--- src/rtl/clock_group_reset_sequencer.sv ---
// rtl/clock_group_reset_sequencer.sv - power-on and partial reset sequencer for one clock group
// Optional clock-gate quiesce/resume phases: define CLOCK_GROUP_SEQ_GATE_EN.
module clock_group_reset_sequencer #(
  parameter int NUM_MEMBERS    = 4,
  parameter int HOLD_CYCLES    = 16,
  parameter int STAGGER_CYCLES = 4,
  parameter int GATE_CYCLES    = 2,
  parameter int CNT_W          = 8
) (
  input  logic                   clock,
  input  logic                   reset,
  input  logic                   req_valid,
  input  logic [NUM_MEMBERS-1:0] req_mask,
  output logic                   req_ready,
  output logic                   busy,
  output logic                   done,
  output logic [NUM_MEMBERS-1:0] member_reset,
  output logic [NUM_MEMBERS-1:0] member_clock_en
);

  typedef enum logic [2:0] {
    S_BOOT    = 3'd0,
    S_IDLE    = 3'd1,
    S_QUIESCE = 3'd2,
    S_HOLD    = 3'd3,
    S_RELEASE = 3'd4,
    S_RESUME  = 3'd5,
    S_DONE    = 3'd6
  } state_t;

`ifdef CLOCK_GROUP_SEQ_GATE_EN
  localparam bit GATE_EN = 1'b1;
`else
  localparam bit GATE_EN = 1'b0;
`endif

  localparam logic [CNT_W-1:0]       HOLD_LOAD    = CNT_W'(HOLD_CYCLES - 1);
  localparam logic [CNT_W-1:0]       STAGGER_LOAD = CNT_W'(STAGGER_CYCLES - 1);
  localparam logic [CNT_W-1:0]       GATE_LOAD    = CNT_W'(GATE_CYCLES - 1);
  localparam logic [NUM_MEMBERS-1:0] ONE          = NUM_MEMBERS'(1);

  state_t                 r_state;
  logic [CNT_W-1:0]       r_cnt;
  logic [NUM_MEMBERS-1:0] r_target;
  logic [NUM_MEMBERS-1:0] r_member_reset;

  state_t                 w_state_nxt;
  logic [CNT_W-1:0]       w_cnt_nxt;
  logic [NUM_MEMBERS-1:0] w_target_nxt;
  logic [NUM_MEMBERS-1:0] w_reset_nxt;
  logic [NUM_MEMBERS-1:0] w_pending;
  logic [NUM_MEMBERS-1:0] w_low;
  logic                   w_cnt_zero;

  // Targets still held in reset; the lowest one is the next to release.
  assign w_pending  = r_target & r_member_reset;
  assign w_low      = w_pending & ~(w_pending - ONE);
  assign w_cnt_zero = (r_cnt == '0);

  always_ff @(posedge clock or posedge reset) begin
    if (reset) begin
      r_state        <= S_BOOT;
      r_cnt          <= '0;
      r_target       <= '1;
      r_member_reset <= '1;
    end else begin
      r_state        <= w_state_nxt;
      r_cnt          <= w_cnt_nxt;
      r_target       <= w_target_nxt;
      r_member_reset <= w_reset_nxt;
    end
  end

  always_comb begin
    w_state_nxt  = r_state;
    w_cnt_nxt    = r_cnt;
    w_target_nxt = r_target;
    w_reset_nxt  = r_member_reset;
    case (r_state)
      S_BOOT: begin
        w_state_nxt  = S_HOLD;
        w_cnt_nxt    = HOLD_LOAD;
        w_target_nxt = '1;
        w_reset_nxt  = '1;
      end
      S_IDLE: begin
        if (req_valid) begin
          w_target_nxt = req_mask;
          if (req_mask == '0) begin
            w_state_nxt = S_DONE;
          end else if (GATE_EN) begin
            w_state_nxt = S_QUIESCE;
            w_cnt_nxt   = GATE_LOAD;
          end else begin
            w_state_nxt = S_HOLD;
            w_cnt_nxt   = HOLD_LOAD;
            w_reset_nxt = r_member_reset | req_mask;
          end
        end
      end
      S_QUIESCE: begin
        if (w_cnt_zero) begin
          w_state_nxt = S_HOLD;
          w_cnt_nxt   = HOLD_LOAD;
          w_reset_nxt = r_member_reset | r_target;
        end else begin
          w_cnt_nxt = r_cnt - 1'b1;
        end
      end
      S_HOLD: begin
        if (w_cnt_zero) begin
          w_state_nxt = S_RELEASE;
          w_cnt_nxt   = '0;
        end else begin
          w_cnt_nxt = r_cnt - 1'b1;
        end
      end
      S_RELEASE: begin
        if (w_cnt_zero) begin
          w_reset_nxt = r_member_reset & ~w_low;
          w_cnt_nxt   = STAGGER_LOAD;
          if ((w_pending & ~w_low) == '0) begin
            if (GATE_EN) begin
              w_state_nxt = S_RESUME;
              w_cnt_nxt   = GATE_LOAD;
            end else begin
              w_state_nxt = S_DONE;
            end
          end
        end else begin
          w_cnt_nxt = r_cnt - 1'b1;
        end
      end
      S_RESUME: begin
        if (w_cnt_zero) begin
          w_state_nxt = S_DONE;
        end else begin
          w_cnt_nxt = r_cnt - 1'b1;
        end
      end
      S_DONE: begin
        w_state_nxt = S_IDLE;
      end
      default: begin
        w_state_nxt = S_BOOT;
      end
    endcase
  end

  assign req_ready    = (r_state == S_IDLE);
  assign busy         = (r_state != S_IDLE);
  assign done         = (r_state == S_DONE);
  assign member_reset = r_member_reset;

`ifdef CLOCK_GROUP_SEQ_GATE_EN
  assign member_clock_en = ((r_state == S_QUIESCE) || (r_state == S_RESUME)) ? ~r_target : '1;
`else
  assign member_clock_en = '1;
`endif

endmodule

--- config.mk ---
export PLATFORM = asap7
export DESIGN_NAME = clock_group_reset_sequencer
export DESIGN_NICKNAME = d
export VERILOG_FILES = /design/src/rtl/clock_group_reset_sequencer.sv
export SDC_FILE = /design/constraint.sdc
export NUM_CORES = 1
export LEC_CHECK = 0
export ABC_AREA = 1
export CAP_MARGIN = 20
export CORE_ASPECT_RATIO = 0.5
export CORE_MARGIN = 1.2
export CORE_UTILIZATION = 55
export CORNER = BC
export DETAILED_ROUTE_END_ITERATION = 8
export DONT_BUFFER_PORTS = 1
export GPL_TIMING_DRIVEN = 1
export PLACE_DENSITY = 0.73
export SLEW_MARGIN = 10
export SYNTH_ARGS = -nofsm -noshare
export SYNTH_HDL_FRONTEND = slang
export SYNTH_SLANG_ARGS = --single-unit
--- constraint.sdc ---
# times in ps, capacitances in fF
create_clock -name clock -period 205 [get_ports clock]
set_input_delay 20.5 -clock clock [delete_from_list [all_inputs] [get_ports clock]]
set_output_delay 20.5 -clock clock [all_outputs]
set_load 2 [all_outputs]
==> results of run 1 <==
## layout by cell type (no fill, tap or decap), drive strengths merged
cell / synthesis / final
AND2: 7 / 7
AND3: 1 / 1
AO21: 4 / 4
AOI21: 25 / 25
AOI211: 1 / 1
AOI22: 4 / 4
BUF: 8 / 25
DFFASRHQN: 19 / 19
INV: 25 / 25
NAND2: 41 / 41
NAND3: 7 / 7
NOR2: 26 / 26
NOR3: 1 / 1
OA21: 5 / 5
OAI21: 9 / 9
OR2: 2 / 2
TIEHI: 1 / 23
XOR2: 4 / 4
## power breakdown
| group | leakage (nW) | switching (W) | internal, W |
|---|---|---|---|
| Sequential | 2.15 | 0 | 0.0000940 |
| Combinational | 15.9 | 0.0000102 | 0.00000363 |
| Clock | 0.174 | 0.0000452 | 0.0000262 |
## timing repair
action                    in CTS  in global routing
hold endpoints to repair       6                  1
resized for setup              0                  0
hold buffers                  12                  1
## routing by layer
| layer | part of all wire, % | up-vias |
|---|---|---|
| M7 | 0 | - |
| M6 | 0 | 0 |
| M5 | 1.7 | 0 |
| M4 | 10 | 10 |
| M3 | 49 | 71 |
| M2 | 39 | 922 |
| M1 | - | 651 |
## cells by family after synthesis
group / Yosys count / synth area share [%]
simple gates: 85 / 37.6
compound gates: 48 / 22.1
buf+inv: 33 / 8.96
flops: 19 / 28.6
xor+xnor: 4 / 2.54
other cells: 1 / 0.173
## cell type report
cell class	count	area (µm²)
clock buffer	4	0.292
fill	236	15.4
inverter	25	1.33
multi-input combinational	137	15.7
sequential	19	7.20
tap	34	0.991
tie	23	1.01
timing repair buffer	21	1.65
## per-stage QoR
step | instance area, µm² | worst slack [ps] | instances
final | 28.2 | 7.50 | 263
after global routing | 28.2 | 0.769 | 263
after CTS | 28.1 | 8.99 | 262
after detailed placement | 26.9 | 13.1 | 246
after global placement | 26.9 | 13.4 | 246
after floorplan | 26.2 | 24.3 | 212
## sequential cells by signal, summed over array words and instances, names as in the netlist
| register | count |
|---|---|
| r_state | 3 |
| r_target | 4 |
| r_cnt | 8 |
| member_reset | 4 |
## worst max path at each step
stage / from / endpoint / slack [ps] / cells past startpoint
floorplan: r_state[0]$_DFFE_PP0P_ / r_cnt[7]$_DFFE_PP0P_ / 24 / 8
global placement: r_cnt[0]$_DFFE_PP0P_ / member_reset[1]$_DFFE_PP1P_ / 13 / 7
detailed placement: r_cnt[0]$_DFFE_PP0P_ / member_reset[1]$_DFFE_PP1P_ / 13 / 7
CTS: r_state[0]$_DFFE_PP0P_ / r_target[3]$_DFFE_PP1P_ / 9 / 7
global route: r_cnt[0]$_DFFE_PP0P_ / member_reset[2]$_DFFE_PP1P_ / 0.8 / 7
finish: r_cnt[0]$_DFFE_PP0P_ / member_reset[2]$_DFFE_PP1P_ / 7 / 7
## worst register-to-register path, stage delays in order, from the launching register on
cell and delay, ps:
DFFASRHQNx1 60, NAND2x2 22, NOR2x2 21, NAND2x2 26, NAND2x2 17, NAND2x2 16, NOR2x2 13, AOI21x1 11
==> results.cfg, run 1 <==
[status]
status = finished clean

[global_routing]
use_m3_pct = 13.4
m2_usage_pct = 14.7
grt_pass1_vias = 1576
grt_pass1_wl_um = 737
gr-total-overflow = 0
grt_busiest_layer = M2
grt_max_degree = 20
track_usage_pct = 6.52
grtUsagem4_pct = 2.61

[setup_path]
path_delay_family = simple AND/OR/NAND/NOR gates
arrival_ps = 219
reg2reg_from = r_cnt[0]$_DFFE_PP0P_
crit_path_top_delay_cell = DFFASRHQNx1
required_ps = 226
r2r-end = member_reset[2]$_DFFE_PP1P_
cp-start-kind = flop
worst_setup_path_end_kind = flop
slowest_delay_ps = 60
r2r_cells = 7
regToRegSetupSlack_ps = 7
cp_common_cell = NAND2x2
worstPathCellList = NAND2x2, NOR2x2, NAND2x2, NAND2x2, NAND2x2, NOR2x2, AOI21x1
crit_path_max_fanout = 7
worst-path-buf-inv = 0
crit_type = reg2reg

[synthesis]
synthCells = 190
synth_common_cells = 30 x NAND2x1, 25 x AOI21x1, 21 x INVx1
synth_top_area_share_pct = 28.6
ys_warn_count = 1
synth_cell_types = 27
yosysSeqAreaShare_pct = 28.6
syn_area_um2 = 25.2
synthTopCellsByArea = DFFASRHQNx1 29%, AOI21x1 12%, NAND2x1 10%
yosysTopAreaCell = DFFASRHQNx1
synthFlopType = DFFASRHQNx1
avgSynthCellArea_um2 = 0.133
async_flop_share_pct = 100
synth.most_common_cell = NAND2x1
synth.ff_latch_count = 19

[final_layout]
nets = 237
syn2layout_area_growth_pct = 11.7
fin_util_pct = 64.6
layout-drive-gt1-share_pct = 30.1
diodes = 0

[route]
via_per_inst = 6.29
wl_m4_um = 44
first_pass_iters = 2
wl_um = 422
drtAntennaViolNets = 0
drc_errors = 0
wl_m3_um = 205
via_count = 1654
wl_m2_um = 165
wl_per_cell_um = 1.60
first_iter_violations = 31

[die]
die_y_um = 7.19
dieArea_um2 = 86.1
std_cell_rows = 17
start_util_pct = 57.8
coreArea_um2 = 43.6
ios = 18
fp.dieW_um = 12.0

[placed_design]
gp_congestion = 0.546
hpwl_um = 348
io_buffer_count = 0

[hold_path]
whs_path_depth = 3
hold_path_end = member_reset[1]$_DFFE_PP1P_
hp-start = req_mask[1]
hold_class = in2reg

[sta]
setup_viol = 0
max_slew_margin_pct = 56.2
hold_ws_ps = 0.743
fin_crit_ps = 198
rsz0062_at_grt = no
fmax_ghz = 5.06
skew_ps = 3.33
tightest_slew_ps = 140
fin_crit_sh_pct = 96.3
setup_tns_ps = 0
slew_viol_final = 0
finalHoldViolations = 0

[power_and_ir_drop]
p_per_area_nw_per_um2 = 6360
ir_drop_mv = 2.49
p_total_w = 0.000179
p_leak_nw = 18.3

[clock_tree]
cts_num_sinks = 19
cts_max_level = 1
cts_tree = built
path_clk_slew_ps = 26
root_buffer = BUFx2
clock_latency_ps = 35
clk_path_buf_depth = 2
cts-buffers-inserted = 3
post_cts.repair.setup_buffers = 0

[flow_run]
cap_violations = 0
(Power assumes the default switching activity.)
==> run 2: changes to the inputs <==
--- a/config.mk
+++ b/config.mk
@@ -9,12 +9,11 @@
 export CAP_MARGIN = 20
 export CORE_ASPECT_RATIO = 0.5
 export CORE_MARGIN = 1.2
-export CORE_UTILIZATION = 55
+export CORE_UTILIZATION = 41
 export CORNER = BC
 export DETAILED_ROUTE_END_ITERATION = 8
 export DONT_BUFFER_PORTS = 1
 export GPL_TIMING_DRIVEN = 1
-export PLACE_DENSITY = 0.73
 export SLEW_MARGIN = 10
 export SYNTH_ARGS = -nofsm -noshare
 export SYNTH_HDL_FRONTEND = slang
==> run 2 against run 1 <==
  * Design area is 0.10% higher
  * Clock skew is 0.74 ps lower
  * Global-route usage is 1.0 points lower
  * Critical path depth stayed put
  * Wire length is 3.6% higher
  * Maximum frequency is 0.15% higher
  * Flip-flop and latch count stayed put
  * Worst hold slack better by 0.98 ps
  * Sequential share of layout area hardly changed
  * Highest routed layer unchanged
==> results.cfg, run 2 (same netlist as run 1, synthesis figures left out) <==
[clock_tree]
cts_max_level = 1
clk_path_buf_depth = 2
path_clk_slew_ps = 19
clock_latency_ps = 40
cts-buffers-inserted = 3
cts_tree = built
cts_num_sinks = 19
post_cts.repair.setup_buffers = 0
root_buffer = BUFx4

[sta]
fin_crit_sh_pct = 96.2
tightest_slew_ps = 144
rsz0062_at_grt = no
fin_crit_ps = 197
finalHoldViolations = 0
fmax_ghz = 5.07
timing.final.ws_setup_ps = 7.79
max_slew_margin_pct = 54.9
setup_viol = 0
setup_tns_ps = 0
slew_viol_final = 0
skew_ps = 2.59

[setup_path]
cp-endpoint = r_cnt[7]$_DFFE_PP0P_
regToRegSetupSlack_ps = 8
crit_type = reg2reg
crit_path_max_fanout = 10
startpoint = r_state[0]$_DFFE_PP0P_
reg2reg_from = r_state[0]$_DFFE_PP0P_
worst_setup_path_end_kind = flop
r2r_cells = 7
cp-start-kind = flop
required_ps = 232
arrival_ps = 224
r2r-end = r_cnt[7]$_DFFE_PP0P_

[route]
via_per_inst = 6.08
wl_um = 437
drc_errors = 0
drtAntennaViolNets = 0
via_count = 1598
first_iter_violations = 36
first_pass_iters = 2
wl_per_cell_um = 1.66

[placed_design]
hpwl_um = 349
io_buffer_count = 0
place_ws_ps = 11.8
gp_congestion = 0.541

[die]
die_y_um = 7.95
coreArea_um2 = 56.5
std_cell_rows = 19
ios = 18
start_util_pct = 44.6
dieArea_um2 = 107
fp.dieW_um = 13.5

[status]
status = finished clean

[power_and_ir_drop]
p_per_area_nw_per_um2 = 7970
combinationalPowerShare_pct = 6.1
p_sw_w = 0.0000592
seqPwrFrac_pct = 41.9
p_leak_nw = 18.1
ir_drop_mv = 4.24
clock_power_share_pct = 52.0
swShare_pct = 26.3
p_int_w = 0.000166

[final_layout]
nets = 233
diodes = 0
layout-drive-gt1-share_pct = 28.9
regMostFlops = r_cnt
syn2layout_area_growth_pct = 11.9
fill_cells = 310
layout_commonest_cell = NAND2x1
mostFrequentLayoutCells = 30 x NAND2x1, 25 x AOI21x1, 23 x TIEHIx1, 21 x INVx1, 19 x DFFASRHQNx1
largest_register_ffs = 8

[global_routing]
grt_pass1_wl_um = 746
grt_pass1_vias = 1588
track_usage_pct = 5.50
grt_max_degree = 20
gr-total-overflow = 0

[flow_run]
cap_violations = 0

[hold_path]
hold_class = in2async
[run 2: cell count changes in the layout (fill, tap and decap cells not counted)]
| cell | before | now |
|---|---|---|
| BUFx3 | 8 | 5 |
| BUFx12 | 0 | 1 |
| BUFx4 | 0 | 3 |
| BUFx2 | 17 | 12 |
[run 2: area by class of cell]
| cell class | count | area [µm²] | share of cell area (%) |
|---|---|---|---|
| multi-input combinational | 137 | 15.7 | 55.7 |
| tie | 23 | 1.01 | 3.57 |
| timing repair buffer | 17 | 1.31 | 4.65 |
| sequential | 19 | 7.20 | 25.5 |
| inverter | 25 | 1.33 | 4.70 |
| clock buffer | 4 | 0.539 | 1.91 |
| tap | 38 | 1.11 | 3.93 |
[run 2: stage by stage]
| stage | hold slack, ps | area (µm²) | cells | total power (W) | utilization [%] |
|---|---|---|---|---|---|
| 6_report | 1.72 | 28.2 | 263 | 0.000225 | 49.9 |
| 5_1_grt | 3.15 | 28.2 | 263 | 0.000231 | 49.9 |
| 4_1_cts | 1.34 | 28.2 | 263 | 0.000227 | 49.9 |
| 3_5_place_dp | 23.0 | 26.8 | 247 | 0.000106 | 47.4 |
| 3_3_place_gp | 22.8 | 26.8 | 247 | 0.000106 | 47.4 |
| 2_1_floorplan | 22.2 | 26.2 | 212 | 0.000107 | - |
[run 2: per-layer routing]
| metal | global-route usage, % | wire length, µm |
|---|---|---|
| M2 | 11.9 | 171 |
| M3 | 11.7 | 224 |
| M4 | 2.11 | 29 |
| M5 | 0.863 | 11 |
| M6 | 0 | 0 |
| M7 | 0 | 0 |
[run 2: worst min-delay path by stage]
stage | to | startpoint | cells past startpoint
finish | r_cnt[6]$_DFFE_PP0P_ | reset | 1
global route | r_cnt[7]$_DFFE_PP0P_ | reset | 1
CTS | r_cnt[6]$_DFFE_PP0P_ | reset | 1
detailed placement | r_target[2]$_DFFE_PP1P_ | req_mask[2] | 2
global placement | r_target[1]$_DFFE_PP1P_ | req_mask[1] | 2
floorplan | r_target[0]$_DFFE_PP1P_ | req_mask[0] | 2
[run 2: power groups by stage]
stage                     clock, W  combinational [W]  sequential, W
after floorplan                  0          0.0000101      0.0000971
after global placement           0         0.00000920      0.0000971
after detailed placement         0         0.00000928      0.0000971
after CTS                 0.000119          0.0000134      0.0000943
after global routing      0.000123          0.0000147      0.0000942
final                     0.000117          0.0000136      0.0000943
[run 2: worst max-delay path, cell delays in order (launching register included)]
cell and delay, ps:
DFFASRHQNx1 66, INVx11 16, NAND3x2 14, AOI21x1 22, NOR2x2 18, NAND2x2 20, NAND2x1 14, NAND2x2 10
[run 2: repair_timing]
action                    CTS  global route
hold buffers               12             0
gates resized for setup     0             0
hold endpoints to repair    8             0
==> run 3: changes to the inputs <==
--- a/config.mk
+++ b/config.mk
@@ -9,7 +9,7 @@
 export CAP_MARGIN = 20
 export CORE_ASPECT_RATIO = 0.5
 export CORE_MARGIN = 1.2
-export CORE_UTILIZATION = 41
+export CORE_UTILIZATION = 25
 export CORNER = BC
 export DETAILED_ROUTE_END_ITERATION = 8
 export DONT_BUFFER_PORTS = 1
==> run 3 against run 2 <==
  * Cell count increased by 7.6%
  * Non-clock buffer count increased by 8
  * Combinational power increased by 9.6%
  * Critical path type unchanged
  * Critical endpoint is now member_reset[3]$_DFFE_PP1P_
  * First-iteration DRC count decreased by 81%
  * Flip-flop and latch count unchanged
  * Clock skew increased by 0.25 ps
  * Highest routed layer unchanged
==> results.cfg, run 3 (same netlist as run 1, synthesis figures left out) <==
[clock_tree]
post_cts.repair.setup_buffers = 0
path_clk_slew_ps = 19
cts_tree = built
cts_num_sinks = 19
clock_latency_ps = 40
cts_max_level = 1
cts_resized = 0
cts-buffers-inserted = 3
clk_path_buf_depth = 2
postCtsHoldBufs = 13
root_buffer = BUFx4

[die]
die_y_um = 9.50
coreArea_um2 = 95.5
std_cell_rows = 25
ios = 18
fp.dieW_um = 16.6
start_util_pct = 26.4
dieArea_um2 = 158

[setup_path]
regToRegSetupSlack_ps = 9
r2r_cells = 7
cp-start-kind = flop
reg2reg_from = r_cnt[0]$_DFFE_PP0P_
required_ps = 231
crit_path_max_fanout = 7
arrival_ps = 222
crit_type = reg2reg
worst_setup_path_end_kind = flop
r2r-end = member_reset[3]$_DFFE_PP1P_

[final_layout]
diodes = 0
mostFrequentLayoutCells = 30 x NAND2x1, 25 x AOI21x1, 23 x TIEHIx1, 21 x INVx1, 19 x DFFASRHQNx1
nets = 241
fin_util_pct = 30.6
largest_register_ffs = 8
layout-drive-gt1-share_pct = 31.3
finalInstanceArea_um2 = 29.2
layout_commonest_cell = NAND2x1
syn2layout_area_growth_pct = 16.0
regMostFlops = r_cnt

[placed_design]
place_area_um2 = 27.8
hpwl_um = 373
gp_congestion = 0.560
io_buffer_count = 0

[sta]
fmax_ghz = 5.10
setup_tns_ps = 0
fin_crit_ps = 196
max_slew_margin_pct = 64.3
rsz0062_at_grt = no
slew_viol_final = 0
fin_crit_sh_pct = 95.7
finalHoldViolations = 0
skew_ps = 2.83
tightest_slew_ps = 114
setup_viol = 0

[power_and_ir_drop]
p_total_w = 0.000224
p_leak_nw = 19.0
p_per_area_nw_per_um2 = 7660
ir_drop_mv = 3.00

[route]
wl_per_cell_um = 1.56
wl_m3_um = 221
via_per_inst = 5.76
first_iter_violations = 7
wl_um = 442
drc_errors = 0
via_count = 1630
wl_m2_um = 180
drtAntennaViolNets = 0
wl_m4_um = 21
first_pass_iters = 3

[global_routing]
grt_max_degree = 15
track_usage_pct = 3.75
grt_pass1_wl_um = 776
grt_pass1_vias = 1622
gr-total-overflow = 0

[status]
status = finished clean

[flow_run]
cap_violations = 0

[hold_path]
hold_class = in2async
[run 3: changes by cell type in the layout (fill, tap and decap cells not counted), sizes merged]
cell and delta:
BUF +8
[run 3: critical path: stages, from the launching register on]
cell and delay, ps:
DFFASRHQNx1 59, NAND2x2 22, NOR2x2 21, NAND2x2 24
NAND2x2 16, NAND2x2 15, NOR2x2 13, AOI21x1 10
[run 3: metal layers]
layer  track usage (%)  part of all wire, %
M3                8.03                   50
M4               0.878                  4.8
M5                1.11                  4.1
M7                   0                    0
M6                   0                    0
M2                8.02                   41
[run 3: final cells by class]
cell class / instances / area (µm²)
Multi-Input combinational cell: 137 / 15.7
Fill cell: 433 / 66.3
Tap cell: 50 / 1.46
Tie cell: 23 / 1.01
Sequential cell: 19 / 7.20
Inverter: 25 / 1.33
Clock buffer: 4 / 0.539
Timing Repair Buffer: 25 / 2.00
[run 3: per-stage QoR]
| step | std cells | setup slack (ps) | hold slack, ps |
|---|---|---|---|
| floorplan | 212 | 24.3 | 22.2 |
| global placement | 266 | 15.3 | 23.3 |
| detailed placement | 266 | 12.3 | 23.1 |
| CTS | 283 | 10.6 | 5.76 |
| global route | 283 | 4.07 | 4.96 |
| finish | 283 | 8.82 | 5.07 |
[run 3: worst max-delay path by stage]
stage,startpoint,end,slack [ps],depth (start not counted)
detailed placement,r_cnt[0]$_DFFE_PP0P_,member_reset[1]$_DFFE_PP1P_,12,7
CTS,r_cnt[0]$_DFFE_PP0P_,member_reset[3]$_DFFE_PP1P_,11,7
floorplan,r_state[0]$_DFFE_PP0P_,r_cnt[7]$_DFFE_PP0P_,24,8
finish,r_cnt[0]$_DFFE_PP0P_,member_reset[3]$_DFFE_PP1P_,9,7
global placement,r_cnt[0]$_DFFE_PP0P_,r_cnt[1]$_DFFE_PP0P_,15,7
global route,r_cnt[0]$_DFFE_PP0P_,member_reset[3]$_DFFE_PP1P_,4,7
[run 3: power breakdown]
group	switching, W	internal (W)
Sequential	0	0.0000943
Clock	0.0000470	0.0000679
Combinational	0.0000107	0.00000415
Total	0.0000577	0.000166
